File: src/rtl/asiclab_pkg.sv
// Shared encodings for the add/accumulate block.
// Holds the operation modes, FSM states and fixed output constants.
package asiclab_pkg;

    localparam int OPW_MAX   = 4;
    localparam int ACC_W_MAX = 8;

    localparam logic [7:0] UIO_OE_VAL = 8'hF0;

    typedef enum logic [1:0] {
        MODE_ADD = 2'b00,
        MODE_SUB = 2'b01,
        MODE_ACC = 2'b10,
        MODE_SAT = 2'b11
    } mode_e;

    typedef enum logic [1:0] {
        ST_IDLE = 2'b00,
        ST_EXEC = 2'b01,
        ST_DONE = 2'b10
    } state_e;

endpackage

File: src/rtl/asiclab_sync2.sv
// Two-flop synchronizer for a single asynchronous control bit.
// Ports: clk, rst_n (async active-low), d_i (async in), q_o (synced out).
module asiclab_sync2 (
    input  logic clk,
    input  logic rst_n,
    input  logic d_i,
    output logic q_o
);

    logic meta_q;
    logic sync_q;

    always_ff @(posedge clk or negedge rst_n) begin
        if (!rst_n) begin
            meta_q <= 1'b0;
            sync_q <= 1'b0;
        end else begin
            meta_q <= d_i;
            sync_q <= meta_q;
        end
    end

    assign q_o = sync_q;

endmodule

File: src/rtl/tt_um_asiclab_addacc.sv
// Handshaked add/sub/accumulate/saturate unit with sticky status flags.
// Ports: ui_in operands, uio_in controls, uo_out result, uio_out status.
module tt_um_asiclab_addacc
    import asiclab_pkg::*;
#(
    parameter int WIDTH = 4,
    parameter int ACC_W = 8
) (
    input  logic [7:0] ui_in,
    output logic [7:0] uo_out,
    input  logic [7:0] uio_in,
    output logic [7:0] uio_out,
    output logic [7:0] uio_oe,
    input  logic       ena,
    input  logic       clk,
    input  logic       rst_n
);

    if (WIDTH < 1 || WIDTH > OPW_MAX) begin : g_bad_width
        $error("WIDTH must be in 1..4");
    end
    if (ACC_W < WIDTH + 1 || ACC_W > ACC_W_MAX) begin : g_bad_acc_w
        $error("ACC_W must be in WIDTH+1..8");
    end

    // One spare bit so carries and borrows are visible.
    localparam int SW = ACC_W + 1;

    logic req_s;
    logic ack_s;
    logic clr_s;

    asiclab_sync2 u_sync_req (
        .clk   (clk),
        .rst_n (rst_n),
        .d_i   (uio_in[0]),
        .q_o   (req_s)
    );

    asiclab_sync2 u_sync_ack (
        .clk   (clk),
        .rst_n (rst_n),
        .d_i   (uio_in[3]),
        .q_o   (ack_s)
    );

    asiclab_sync2 u_sync_clr (
        .clk   (clk),
        .rst_n (rst_n),
        .d_i   (uio_in[4]),
        .q_o   (clr_s)
    );

    state_e             state_q, state_d;
    mode_e              mode_q, mode_d;
    logic [WIDTH-1:0]   a_q, a_d;
    logic [WIDTH-1:0]   b_q, b_d;
    logic [ACC_W-1:0]   acc_q, acc_d;
    logic [ACC_W-1:0]   res_q, res_d;
    logic               ovf_q, ovf_d;
    logic               drop_q, drop_d;
    logic               req_dly_q;

    logic               req_rise;
    logic [SW-1:0]      sum_ab;
    logic [SW-1:0]      acc_sum;
    logic [SW-1:0]      diff;

    assign req_rise = req_s & ~req_dly_q;

    assign sum_ab  = SW'(a_q) + SW'(b_q);
    assign acc_sum = SW'(acc_q) + sum_ab;
    assign diff    = SW'(a_q) - SW'(b_q);

    always_comb begin
        state_d = state_q;
        mode_d  = mode_q;
        a_d     = a_q;
        b_d     = b_q;
        acc_d   = acc_q;
        res_d   = res_q;
        ovf_d   = ovf_q;
        drop_d  = drop_q;

        // Clear beats everything, including a coincident request.
        if (clr_s) begin
            state_d = ST_IDLE;
            acc_d   = '0;
            res_d   = '0;
            ovf_d   = 1'b0;
            drop_d  = 1'b0;
        end else begin
            unique case (state_q)
                ST_IDLE: begin
                    if (req_rise) begin
                        a_d     = ui_in[4 +: WIDTH];
                        b_d     = ui_in[0 +: WIDTH];
                        mode_d  = mode_e'(uio_in[2:1]);
                        state_d = ST_EXEC;
                    end
                end
                ST_EXEC: begin
                    unique case (mode_q)
                        MODE_ADD: begin
                            res_d = sum_ab[ACC_W-1:0];
                        end
                        MODE_SUB: begin
                            res_d = diff[ACC_W-1:0];
                            if (a_q < b_q) ovf_d = 1'b1;
                        end
                        MODE_ACC: begin
                            acc_d = acc_sum[ACC_W-1:0];
                            res_d = acc_sum[ACC_W-1:0];
                            if (acc_sum[ACC_W]) ovf_d = 1'b1;
                        end
                        MODE_SAT: begin
                            if (acc_sum[ACC_W]) begin
                                acc_d = '1;
                                res_d = '1;
                                ovf_d = 1'b1;
                            end else begin
                                acc_d = acc_sum[ACC_W-1:0];
                                res_d = acc_sum[ACC_W-1:0];
                            end
                        end
                        default: ;
                    endcase
                    if (req_rise) drop_d = 1'b1;
                    state_d = ST_DONE;
                end
                ST_DONE: begin
                    if (req_rise) drop_d = 1'b1;
                    if (ack_s) state_d = ST_IDLE;
                end
                default: state_d = ST_IDLE;
            endcase
        end
    end

    always_ff @(posedge clk or negedge rst_n) begin
        if (!rst_n) begin
            state_q   <= ST_IDLE;
            mode_q    <= MODE_ADD;
            a_q       <= '0;
            b_q       <= '0;
            acc_q     <= '0;
            res_q     <= '0;
            ovf_q     <= 1'b0;
            drop_q    <= 1'b0;
            req_dly_q <= 1'b0;
        end else begin
            state_q   <= state_d;
            mode_q    <= mode_d;
            a_q       <= a_d;
            b_q       <= b_d;
            acc_q     <= acc_d;
            res_q     <= res_d;
            ovf_q     <= ovf_d;
            drop_q    <= drop_d;
            req_dly_q <= req_s;
        end
    end

    assign uo_out  = 8'(res_q);
    assign uio_out = {drop_q, ovf_q,
                      (state_q == ST_DONE),
                      (state_q == ST_IDLE),
                      4'b0000};
    assign uio_oe  = UIO_OE_VAL;

    logic unused_ok;
    assign unused_ok = &{1'b0, ena, ui_in, uio_in};

endmodule

File: config.mk
export PLATFORM = asap7
export DESIGN_NAME = tt_um_asiclab_addacc
export DESIGN_NICKNAME = d
export VERILOG_FILES = /design/src/rtl/asiclab_pkg.sv /design/src/rtl/asiclab_sync2.sv /design/src/rtl/tt_um_asiclab_addacc.sv
export SDC_FILE = /design/constraint.sdc
export NUM_CORES = 1
export LEC_CHECK = 0
export BUFFER_PORTS_ARGS = -buffer_cell BUFx2_ASAP7_75t_R
export CAP_MARGIN = 20
export CORE_MARGIN = 1
export CORE_UTILIZATION = 58
export CORNER = BC
export CTS_CLUSTER_DIAMETER = 30
export CTS_CLUSTER_SIZE = 40
export DETAILED_ROUTE_END_ITERATION = 16
export GPL_ROUTABILITY_DRIVEN = 1
export HOLD_SLACK_MARGIN = 2.0
export PLACE_DENSITY = 0.82
export SYNTH_ARGS = -nofsm -noshare
export SYNTH_HDL_FRONTEND = slang
export SYNTH_SLANG_ARGS = --single-unit
File: constraint.sdc
# times in ps, capacitances in fF
create_clock -name clk -period 540 [get_ports clk]
set_clock_uncertainty 15 [all_clocks]
set_input_delay 81 -clock clk [delete_from_list [all_inputs] [get_ports clk]]
set_output_delay 81 -clock clk [all_outputs]
set_load 0.5 [all_outputs]
# After elaboration in Yosys (flattened, before gate mapping)

Cells that the tools add are included.

Output and inout port bits: 24
Memories kept: 0
Bits in registers: 37
ROM bits: 0
Memory bits (writable): 0
Latch bits: 0

Bitwise operators: 3
$add $sub $neg: 3
Divide/modulo/power cells: 0
$lt $le $gt $ge: 1
Reductions and logical operators: 14
$mul: 0
Muxes and demuxes: 19
Equality and inequality tests: 9
Shift-type cells: 0

Operator list:

| kind                 | number |
|---|---|
| $mux W8              | 5 |
| $pmux W8 S4          | 1 |
| $pmux W8 S2          | 1 |
| $add A8 B5 Y9        | 1 |
| $ne A3 B1 Y1 const B | 3 |
| $mux W1              | 7 |
| $eq A2 B2 Y1 const B | 3 |
| $mux W2              | 3 |
| $pmux W2 S3          | 1 |
| $reduce_and A2 Y1    | 3 |
| $reduce_bool A2 Y1   | 3 |
| $reduce_bool A3 Y1   | 2 |
| $add A4 B4 Y5        | 1 |
| $sub A4 B4 Y5        | 1 |
| $eq A2 B1 Y1 const B | 2 |
| $logic_not A2 Y1     | 2 |
| $lt A4 B4 Y1         | 1 |
| $reduce_and A4 Y1    | 1 |
| $reduce_or A2 Y1     | 2 |
| $ne A3 B2 Y1 const B | 1 |
| $reduce_and A3 Y1    | 1 |
| $not A1 Y1           | 2 |
| $pmux W1 S2          | 1 |
| $and A1 B1 Y1        | 1 |

# Logic depth before layout (Yosys ltp)

Gate-level depths: netlist of the first run.

Depth after elaboration: 6
Mapped depth: 13
Gate-level depth less buffers: 12

# By module

Synthesis of the first run repeated with hierarchy kept, for this count alone.

Cell total of the unflattened synthesis: 249
Area, all modules: 34.511 um^2

Modules (own cells, without submodules):

| module               | instances | area an instance (um^2) | cells each | seq. area each (um^2) |
|---|---|---|---|---|
| tt_um_asiclab_addacc | 1         | 31.668                  | 234        | 11.751 |
| asiclab_sync2        | 3         | 0.948                   | 5          | 0.758 |

# Least setup slack after synthesis of the first run

Ideal clock, no wire load.

Path kind: flip-flop to flip-flop
Start: register a_q[0]
End: register res_q[7], in the netlist uo_out[7]
Slack: 148.8 ps
Required time: 519.2 ps
Cell stages (with the launch flop): 13
Path buffers: 0
Data arrival time: 370.4 ps
Setup time: 5.8 ps
Cell sequence: DFFASRHQNx1 > OR2x2 > INVx1 > FAx1 > FAx1 > INVx1 > FAx1 > INVx1 > OA211x2 > AO21x1 > OA31x2 > OR5x1 > AO32x1

Cells in the longest elaborated chain, start to end: 6

Ends and longest elaborated chain:

| item                   | RTL line                    | text |
|---|---|---|
| start, declared        | tt_um_asiclab_addacc.sv:56  | `logic [WIDTH-1:0] a_q, a_d;` |
| start signal, assigned | tt_um_asiclab_addacc.sv:144 | `a_q <= '0;` |
| start signal, assigned | tt_um_asiclab_addacc.sv:154 | `a_q <= a_d;` |
| $add A4 B4 Y5          | tt_um_asiclab_addacc.sv:71  | `assign sum_ab = SW'(a_q) + SW'(b_q);` |
| $add A8 B5 Y9          | tt_um_asiclab_addacc.sv:72  | `assign acc_sum = SW'(acc_q) + sum_ab;` |
| $mux W8                | tt_um_asiclab_addacc.sv:117 | `if (acc_sum[ACC_W]) begin` |
| $pmux W8 S4 *          | tt_um_asiclab_addacc.sv:103 | `unique case (mode_q)` |
| $mux W8 *              | tt_um_asiclab_addacc.sv:93  | `unique case (state_q)` |
| $mux W8 *              | tt_um_asiclab_addacc.sv:86  | `if (clr_s) begin` |
| end signal, assigned   | tt_um_asiclab_addacc.sv:157 | `res_q <= res_d;` |
| end, declared          | tt_um_asiclab_addacc.sv:59  | `logic [ACC_W-1:0] res_q, res_d;` |

Every way passes the cells marked *; elsewhere a longest branch is shown, timed or not. The select of a mux whose other input is x is not followed.
A chain may end at the register's enable or synchronous reset.

# Worst setup path after layout of the first run

Start: register a_q[0]
End: register acc_q[6]

Cells in the longest elaborated chain, start to end: 6

Ends and longest elaborated chain:

| item                 | RTL line                    | text |
|---|---|---|
| $add A4 B4 Y5 *      | tt_um_asiclab_addacc.sv:71  |  |
| $add A8 B5 Y9 *      | tt_um_asiclab_addacc.sv:72  |  |
| $mux W8              | tt_um_asiclab_addacc.sv:117 |  |
| $pmux W8 S2 *        | tt_um_asiclab_addacc.sv:103 |  |
| $mux W8 *            | tt_um_asiclab_addacc.sv:93  |  |
| $mux W8 *            | tt_um_asiclab_addacc.sv:86  |  |
| end signal, assigned | tt_um_asiclab_addacc.sv:146 | `acc_q <= '0;` |
| end signal, assigned | tt_um_asiclab_addacc.sv:156 | `acc_q <= acc_d;` |
| end, declared        | tt_um_asiclab_addacc.sv:58  | `logic [ACC_W-1:0] acc_q, acc_d;` |

Marked as above.

==> results.ini, run 1 <==
[power]
switchingPower_uw = 131
power.total_uw = 301
clockPowerShare_pct = 19.7
p_leak_nw = 18.3
switching_share_pct = 43.6
ir_drop_v = 0.00193
power.density_mw_per_mm2 = 7460
internal-power_uw = 170
power_frac_seq_pct = 32.5
power_frac_comb_pct = 47.8

[placed_design]
gp_routability_congestion = 0.546
io_buffers = 26
dp_hpwl_microns = 466
dpl.cell_count = 355
dpl_cell_area_sq_um = 39.5

[finish]
fill_cells = 307
nNetsFinal = 333
multi_input_area_sq_um = 18.1
final_util_pct = 68.2
fin_cells = 363
num_antenna_cells = 0
stdcell_area_sq_um = 40.3
drive_above_1_share_pct = 27.7
ff_latch_area_sq_um = 14.0
area_growth_syn_to_layout_pct = 12.4

[clock_network]
clk_pin_slew_ps = 32
root_buffer = BUFx2
clk_latency_ps = 41
clk_path_buf_depth = 2
cts.sinks = 37
postCtsSetupRepairBufs = 0
ctsHoldBuffers = 0
tritoncts = done
numCtsBuffers = 5
h-tree-depth = 2
cts_resized = 0

[logic_synthesis]
synth_warnings = 1
synth_comb_area_leader = compound AO/OA/AOI/OAI gates
synth.top_cell.area_share_pct = 39.1
synth_area_sq_um = 35.9
ys_seq_area_share_pct = 39.1
yosysUniqueCellTypes = 34
yosysMostFrequentCell = INVx1
synth_adder_area_share_pct = 6.01
syn_inst = 250
synthXorXnorAreaFrac_pct = 4.02
synth_simple_gate_area_share_pct = 14.0
ys.flop_type = DFFASRHQNx1
avgSynthCellArea_sq_um = 0.144
async_flop_share_pct = 100
synth_top_area_cell = DFFASRHQNx1
synth_seq_cells = 37
synthTopCellsByCount = INVx1 (39), DFFASRHQNx1 (37), AO21x1 (26), BUFx2 (19), NOR2x1 (18)
synth_compound_area_share_pct = 26.3
synth.area.top_cells = DFFASRHQNx1 (39%), AO21x1 (6.3%), INVx1 (4.8%)

[critical_path]
crit_type = reg2reg
start_kind = register
reg2reg_from = a_q[0]
crit_fanout = 8
worstPathArrival_ps = 447
crit_path_start = a_q[0]
end_kind = register
required_ps = 554

[sta]
slew_viol_final = 0
hold_viol_final = 0
fmax_mhz = 2310
worstMarginPinSlew_ps = 134
tns_ps = 0
min_period_ps = 433
maxSlewHeadroom_pct = 58.2
period_share_pct = 80.1
setup_viol = 0
rsz0062_at_grt = no

[drt]
avgViaCountPerCell = 6.46
dr_wl_m4_microns = 75
wl_per_cell_microns = 1.62
wirelength_microns = 588
route.m3.wl_microns = 299
firstDrtPassIters = 2
dr_total_vias = 2346
top_layer = M5
drtIter0Drc = 33
drc = 0
ant_nets = 0
wl_m2_microns = 198

[grt]
grt_overflow = 0
grt_pass1_vias = 2153
grt_pass1_wl_microns = 968
grtUsageTotal_pct = 7.68
grt_max_degree = 38

[flow_run]
cap_violations = 0

[floorplan]
dieArea_sq_um = 97.3
core_sq_um = 59.2
initial_core_util_pct = 60.6
rows = 28
ios = 43
die_y_microns = 9.87
dieWidth_microns = 9.87

[worst_hold_path]
hold_path.startpoint = u_sync_clr.meta_q
hp-class = reg2reg

[run_status]
status = finished clean

-- layout make-up --
cell class / count / share of cell area, %
Inverter: 39 / 4.23
Timing Repair Buffer: 26 / 4.70
Multi-Input combinational cell: 148 / 44.8
Sequential cell: 37 / 34.8
Tap cell: 56 / 4.05
Clock inverter: 3 / 1.26
Clock buffer: 5 / 0.904
Tie cell: 49 / 5.31
-- critical path, cell delays in order (launching register included) --
cell	delay [ps]
DFFASRHQNx1	61
OR2x2	26
INVx1	13
FAx1	60
FAx1	29
INVx1	14
FAx1	39
INVx1	23
OA211x2	31
AOI21x1	14
AO21x1	37
AND4x1	36
OR2x2	19
-- flip-flops by register name, summed over array words and instances (netlist names) --
register	cells
a_q	4
req_dly_q	1
b_q	4
u_sync_req.meta_q	1
state_q	2
mode_q	2
ovf_q	1
u_sync_ack.q_o	1
u_sync_clr.meta_q	1
acc_q	8
drop_q	1
u_sync_clr.q_o	1
uo_out	8
u_sync_req.q_o	1
u_sync_ack.meta_q	1
-- metrics by stage --
stage          worst slack [ps]  hold slack (ps)
3_3_place_gp                116             16.0
4_1_cts                     106             17.2
6_report                    107             16.9
3_5_place_dp                112             16.9
2_1_floorplan               149             15.8
5_1_grt                    86.5             17.1
-- cell families (layout without fill, tap and decap cells) --
kind of cell	count (synthesis)	in the layout
simple gates	56	56
flops	37	37
buf+inv	63	73
other cells	2	49
fa+ha+maj	12	12
xor+xnor	9	9
compound gates	71	71
-- per-layer routing --
layer  GRT usage, %  vias to the layer above
M5             1.94                        0
M3             16.0                      173
M7                0                        -
M6                0                        0
M1                -                      878
M4             3.31                       23
M2             16.1                     1272
-- power by group through the flow --
stage,Combinational (mW),Sequential (mW),Clock [mW]
floorplan,0.142,0.0931,0
global placement,0.141,0.0996,0
detailed placement,0.142,0.100,0
CTS,0.143,0.0978,0.0595
global route,0.150,0.0987,0.0624
finish,0.144,0.0978,0.0594
-- worst paths after layout --
check                               endpoint  slack, ps  depth (start not counted)
max                                 acc_q[6]        107                         12
min                           u_sync_clr.q_o         17                          1
max reg2reg                         acc_q[6]        107                         12
min reg2reg                   u_sync_clr.q_o         17                          1
max in group asynchronous           acc_q[2]        439                          1
min in group asynchronous  u_sync_clr.meta_q         39                          1
-- cells in the final DEF (no fill, tap or decap), drive strengths merged, types with 2 or more instances in the layout --
cell	instances
BUF	31
AOI211	2
AND4	5
XNOR2	7
NOR2	18
NAND2	7
OR2	7
AO221	2
OR3	5
AND3	5
AO21	26
OA31	6
OA211	4
OA21	6
FA	8
INV	41
OAI22	7
AO32	7
TIELO	8
XOR2	2
MAJ	4
TIEHI	41
AND2	7
DFFASRHQN	37
AO31	7
(Power assumes the default switching activity.)
==> run 2: changes to the inputs <==
==> constraint.sdc (replaced) <==
# times in ps, capacitances in fF
create_clock -name clk -period 420 [get_ports clk]
set_clock_uncertainty 15 [all_clocks]
set_input_delay 63 -clock clk [delete_from_list [all_inputs] [get_ports clk]]
set_output_delay 63 -clock clk [all_outputs]
set_load 0.5 [all_outputs]
==> results.ini, run 2 (synthesized netlist as in run 1, its figures left out) <==
[floorplan]
initial_core_util_pct = 60.6
ios = 43
dieWidth_microns = 9.87
core_sq_um = 59.2
die_y_microns = 9.87
rows = 28
dieArea_sq_um = 97.3

[finish]
area_growth_syn_to_layout_pct = 13.3
num_antenna_cells = 0
final_cell_mix = TIEHIx1 (41), INVx1 (39), DFFASRHQNx1 (37), BUFx2 (34), AO21x1 (26)
fill_cells = 307
layout_commonest_cell = TIEHIx1
nNetsFinal = 340
drive_above_1_share_pct = 29.3

[sta]
hold_viol_final = 0
tns_ps = 0
fmax_mhz = 2530
min_period_ps = 395
slew_viol_final = 0
worstMarginPinSlew_ps = 135
period_share_pct = 94.0
rsz0062_at_grt = no
setup_viol = 0
fin_ws_ps = 25.4
maxSlewHeadroom_pct = 57.7

[worst_hold_path]
holdPathStages = 2
holdPathEnd = u_sync_clr.meta_q
hp-class = in2reg
hold_path.startpoint = uio_in[4]

[drt]
wirelength_microns = 591
firstDrtPassIters = 3
wl_per_cell_microns = 1.60
avgViaCountPerCell = 6.47
dr_total_vias = 2393
drtIter0Drc = 31
drc = 0
ant_nets = 0

[clock_network]
clk_latency_ps = 40
h-tree-depth = 2
root_buffer = BUFx2
cts_resized = 0
clk_path_buf_depth = 2
numCtsBuffers = 5
tritoncts = done
clk_pin_slew_ps = 28
cts.sinks = 37

[power]
ir_drop_v = 0.00249
p_leak_nw = 18.7
power.density_mw_per_mm2 = 9510
power.total_uw = 387

[critical_path]
reg2reg_depth = 13
worstPathArrival_ps = 408
end_kind = register
r2r_slack_ps = 25
crit_fanout = 8
timing.rr.end = acc_q[6]
start_kind = register
required_ps = 433
reg2reg_from = b_q[0]
crit_type = reg2reg

[run_status]
status = finished clean

[flow_run]
cap_violations = 0

[grt]
grt_overflow = 0
grt_pass1_vias = 2193
grt_max_degree = 38
grtUsageTotal_pct = 7.84
grt_pass1_wl_microns = 988

[placed_design]
io_buffers = 26
gp_routability_congestion = 0.522
dp_worst_setup_slack_ps = 9.39
dp_hpwl_microns = 473

run 2: per-layer routing:
metal / track usage (%) / vias to the layer above / wire length (microns)
M5: 2.20 / 0 / 18
M6: 0 / 0 / 0
M3: 16.0 / 140 / 303
M1: - / 892 / -
M4: 3.02 / 22 / 61
M7: 0 / - / 0
M2: 17.1 / 1339 / 208
run 2: repair_timing:
action                     4_1_cts  5_1_grt
setup endpoints to repair        0        8
setup buffers                    0        1
hold endpoints to repair         0        3
hold buffers                     0        3
run 2: worst max-delay path by stage:
stage	start	endpoint	slack [ps]
5_1_grt	b_q[0]	acc_q[6]	11
6_report	b_q[0]	acc_q[6]	25
3_5_place_dp	a_q[1]	acc_q[6]	9
4_1_cts	a_q[0]	acc_q[6]	4
2_1_floorplan	a_q[0]	uo_out[7]	29
3_3_place_gp	a_q[1]	acc_q[6]	15
run 2: through the flow:
step / instance area (sq um) / util [%] / instances / hold slack, ps
after floorplan: 38.0 / - / 297 / 15.8
after global placement: 39.7 / 67.1 / 358 / 16.1
after detailed placement: 39.7 / 67.1 / 358 / 16.4
after CTS: 40.4 / 68.2 / 366 / 3.14
after global routing: 40.7 / 68.7 / 370 / 13.1
final: 40.7 / 68.7 / 370 / 16.5
run 2: worst max-delay path, stage by stage, from the launching register on:
cell and delay, ps:
DFFASRHQNx1 46, OR2x2 20, INVx1 13, FAx1 42, BUFx3 20, FAx1 17
INVx1 12, FAx1 38, INVx1 23, OA211x2 31, AOI21x1 13, AO21x1 38
AND4x1 35, OR2x2 18
run 2: final cells by class:
type,count,area (sq um),share of cell area [%]
clock buffers,5,0.365,0.896
clock inverters,3,0.262,0.645
inverters,39,1.71,4.20
flip-flops and latches,37,14.0,34.5
well taps,56,1.63,4.02
repair buffers,33,2.46,6.06
multi-input cells,148,18.1,44.4
tie cells,49,2.14,5.27
run 2: report_power, final:
group          leakage, nW  switching (mW)  internal [mW]  total [mW]
clock network        0.413          0.0496         0.0213      0.0709
logic                 14.3          0.0969         0.0965       0.193
registers             3.99          0.0183          0.104       0.123
total                 18.7           0.165          0.222       0.387
==> run 3: changes to the inputs <==
--- a/config.mk
+++ b/config.mk
@@ -16,6 +16,7 @@
 export GPL_ROUTABILITY_DRIVEN = 1
 export HOLD_SLACK_MARGIN = 2.0
 export PLACE_DENSITY = 0.82
+export REMOVE_ABC_BUFFERS = 1
 export SYNTH_ARGS = -nofsm -noshare
 export SYNTH_HDL_FRONTEND = slang
 export SYNTH_SLANG_ARGS = --single-unit
==> results.ini, run 3 (synthesized netlist as in run 1, its figures left out) <==
[run_status]
status = finished clean

[clock_network]
clk_pin_slew_ps = 30
tritoncts = done
cts.sinks = 37
numCtsBuffers = 5
clk_latency_ps = 41
clk_path_buf_depth = 2
h-tree-depth = 2
cts_resized = 0
root_buffer = BUFx2

[drt]
wirelength_microns = 596
avgViaCountPerCell = 6.48
dr_total_vias = 2399
ant_nets = 0
firstDrtPassIters = 4
drc = 0
wl_per_cell_microns = 1.61
drtIter0Drc = 48

[finish]
area_growth_syn_to_layout_pct = 13.4
ff_latch_area_sq_um = 14.0
fin_cells = 370
drive_above_1_share_pct = 29.3
multi_input_area_sq_um = 18.1
nNetsFinal = 340
final_cell_mix = TIEHIx1 (41), INVx1 (39), DFFASRHQNx1 (37), BUFx2 (34), AO21x1 (26)
fill_cells = 301
layout_commonest_cell = TIEHIx1
num_antenna_cells = 0

[placed_design]
gp_routability_congestion = 0.550
dpl.cell_count = 358
io_buffers = 26
dp_hpwl_microns = 476

[sta]
rsz0062_at_grt = no
fmax_mhz = 2550
slew_viol_final = 0
whs_ps = 14.7
maxSlewHeadroom_pct = 57.1
tns_ps = 0
hold_viol_final = 0
worstMarginPinSlew_ps = 137
min_period_ps = 392
period_share_pct = 93.3
setup_viol = 0

[grt]
grt_pass1_vias = 2277
m2_usage_pct = 17.5
grt-busiest-layer = M2
grtUsageTotal_pct = 8.16
use_m3_pct = 17.0
grt_use_m4_pct = 2.94
grt_max_degree = 38
grt_pass1_wl_microns = 1030
grt_overflow = 0

[floorplan]
die_y_microns = 9.87
dieArea_sq_um = 97.3
rows = 28
dieWidth_microns = 9.87
core_sq_um = 59.2
ios = 43
initial_core_util_pct = 60.6

[critical_path]
reg2reg_from = b_q[0]
path_delay_family = compound AO/OA/AOI/OAI gates
critical_path.max_stage_delay_ps = 47
required_ps = 432
worstPathArrival_ps = 404
crit_type = reg2reg
r2r_slack_ps = 28
crit_fanout = 5
slowest_stage = DFFASRHQNx1
path_cells = OR2x2 > INVx1 > FAx1 > BUFx3 > FAx1 > INVx1 > FAx1 > INVx1 > OA211x2 > AOI21x1 > AO21x1 > BUFx3 > AO31x2 > AO32x1
timing.rr.end = acc_q[3]
start_kind = register
reg2reg_depth = 14
crit_buf_inv = 5
end_kind = register

[worst_hold_path]
holdPathEnd = u_sync_req.meta_q
holdPathStages = 2
hp-class = in2reg
hold_path.startpoint = uio_in[0]

[power]
power.total_uw = 392
p_leak_nw = 18.8
ir_drop_v = 0.00257
power.density_mw_per_mm2 = 9620

[flow_run]
cap_violations = 0

[run 3: changes by cell type in the layout (fill, tap and decap cells not counted)]
cell,before,now
INVx3,1,0
INVx5,1,2
[run 3: what timing repair did]
| action | CTS | global route |
|---|---|---|
| hold endpoints to repair | 0 | 3 |
| setup buffers | 0 | 1 |
| endpoints found under the setup margin | 0 | 13 |
| hold buffers | 0 | 3 |
[run 3: layout make-up]
cell class / instances / share of cell area, %
clock buffer: 5 / 0.896
clock inverter: 3 / 0.717
inverter: 39 / 4.19
multi-input combinational: 148 / 44.4
sequential: 37 / 34.5
tap: 56 / 4.01
tie: 49 / 5.27
timing repair buffer: 33 / 6.06
[run 3: worst register-to-register path: stages (launching register included)]
cell	delay (ps)
DFFASRHQNx1	47
OR2x2	19
INVx1	13
FAx1	43
BUFx3	20
FAx1	17
INVx1	13
FAx1	40
INVx1	24
OA211x2	31
AOI21x1	14
AO21x1	24
BUFx3	23
AO31x2	18
AO32x1	19
[run 3: metal layers]
metal | wire length, microns | share of wire (%)
M5 | 15 | 2.5
M3 | 312 | 52
M7 | 0 | 0
M6 | 0 | 0
M2 | 205 | 34
M4 | 63 | 11
[run 3: worst max-delay path by stage]
stage,from,to,slack (ps),depth (start not counted)
floorplan,a_q[0],acc_q[6],24,12
global placement,b_q[1],uo_out[7],22,11
detailed placement,b_q[1],uo_out[7],15,11
CTS,b_q[1],acc_q[3],10,12
global route,b_q[0],acc_q[3],15,14
finish,b_q[0],acc_q[3],28,14
[run 3: stage by stage]
step / instance area (sq um) / setup slack (ps) / util [%]
6_report: 40.7 / 28.0 / 68.7
5_1_grt: 40.7 / 15.5 / 68.7
4_1_cts: 40.4 / 10.1 / 68.2
3_5_place_dp: 39.7 / 14.9 / 67.1
3_3_place_gp: 39.7 / 22.2 / 67.1
2_1_floorplan: 35.9 / 23.9 / -
[run 3: where the power goes]
group / switching, mW / internal (mW) / leakage, nW
sequential: 0.0193 / 0.104 / 3.99
combinational: 0.0971 / 0.0971 / 14.3
clock: 0.0515 / 0.0221 / 0.446
total: 0.168 / 0.224 / 18.8
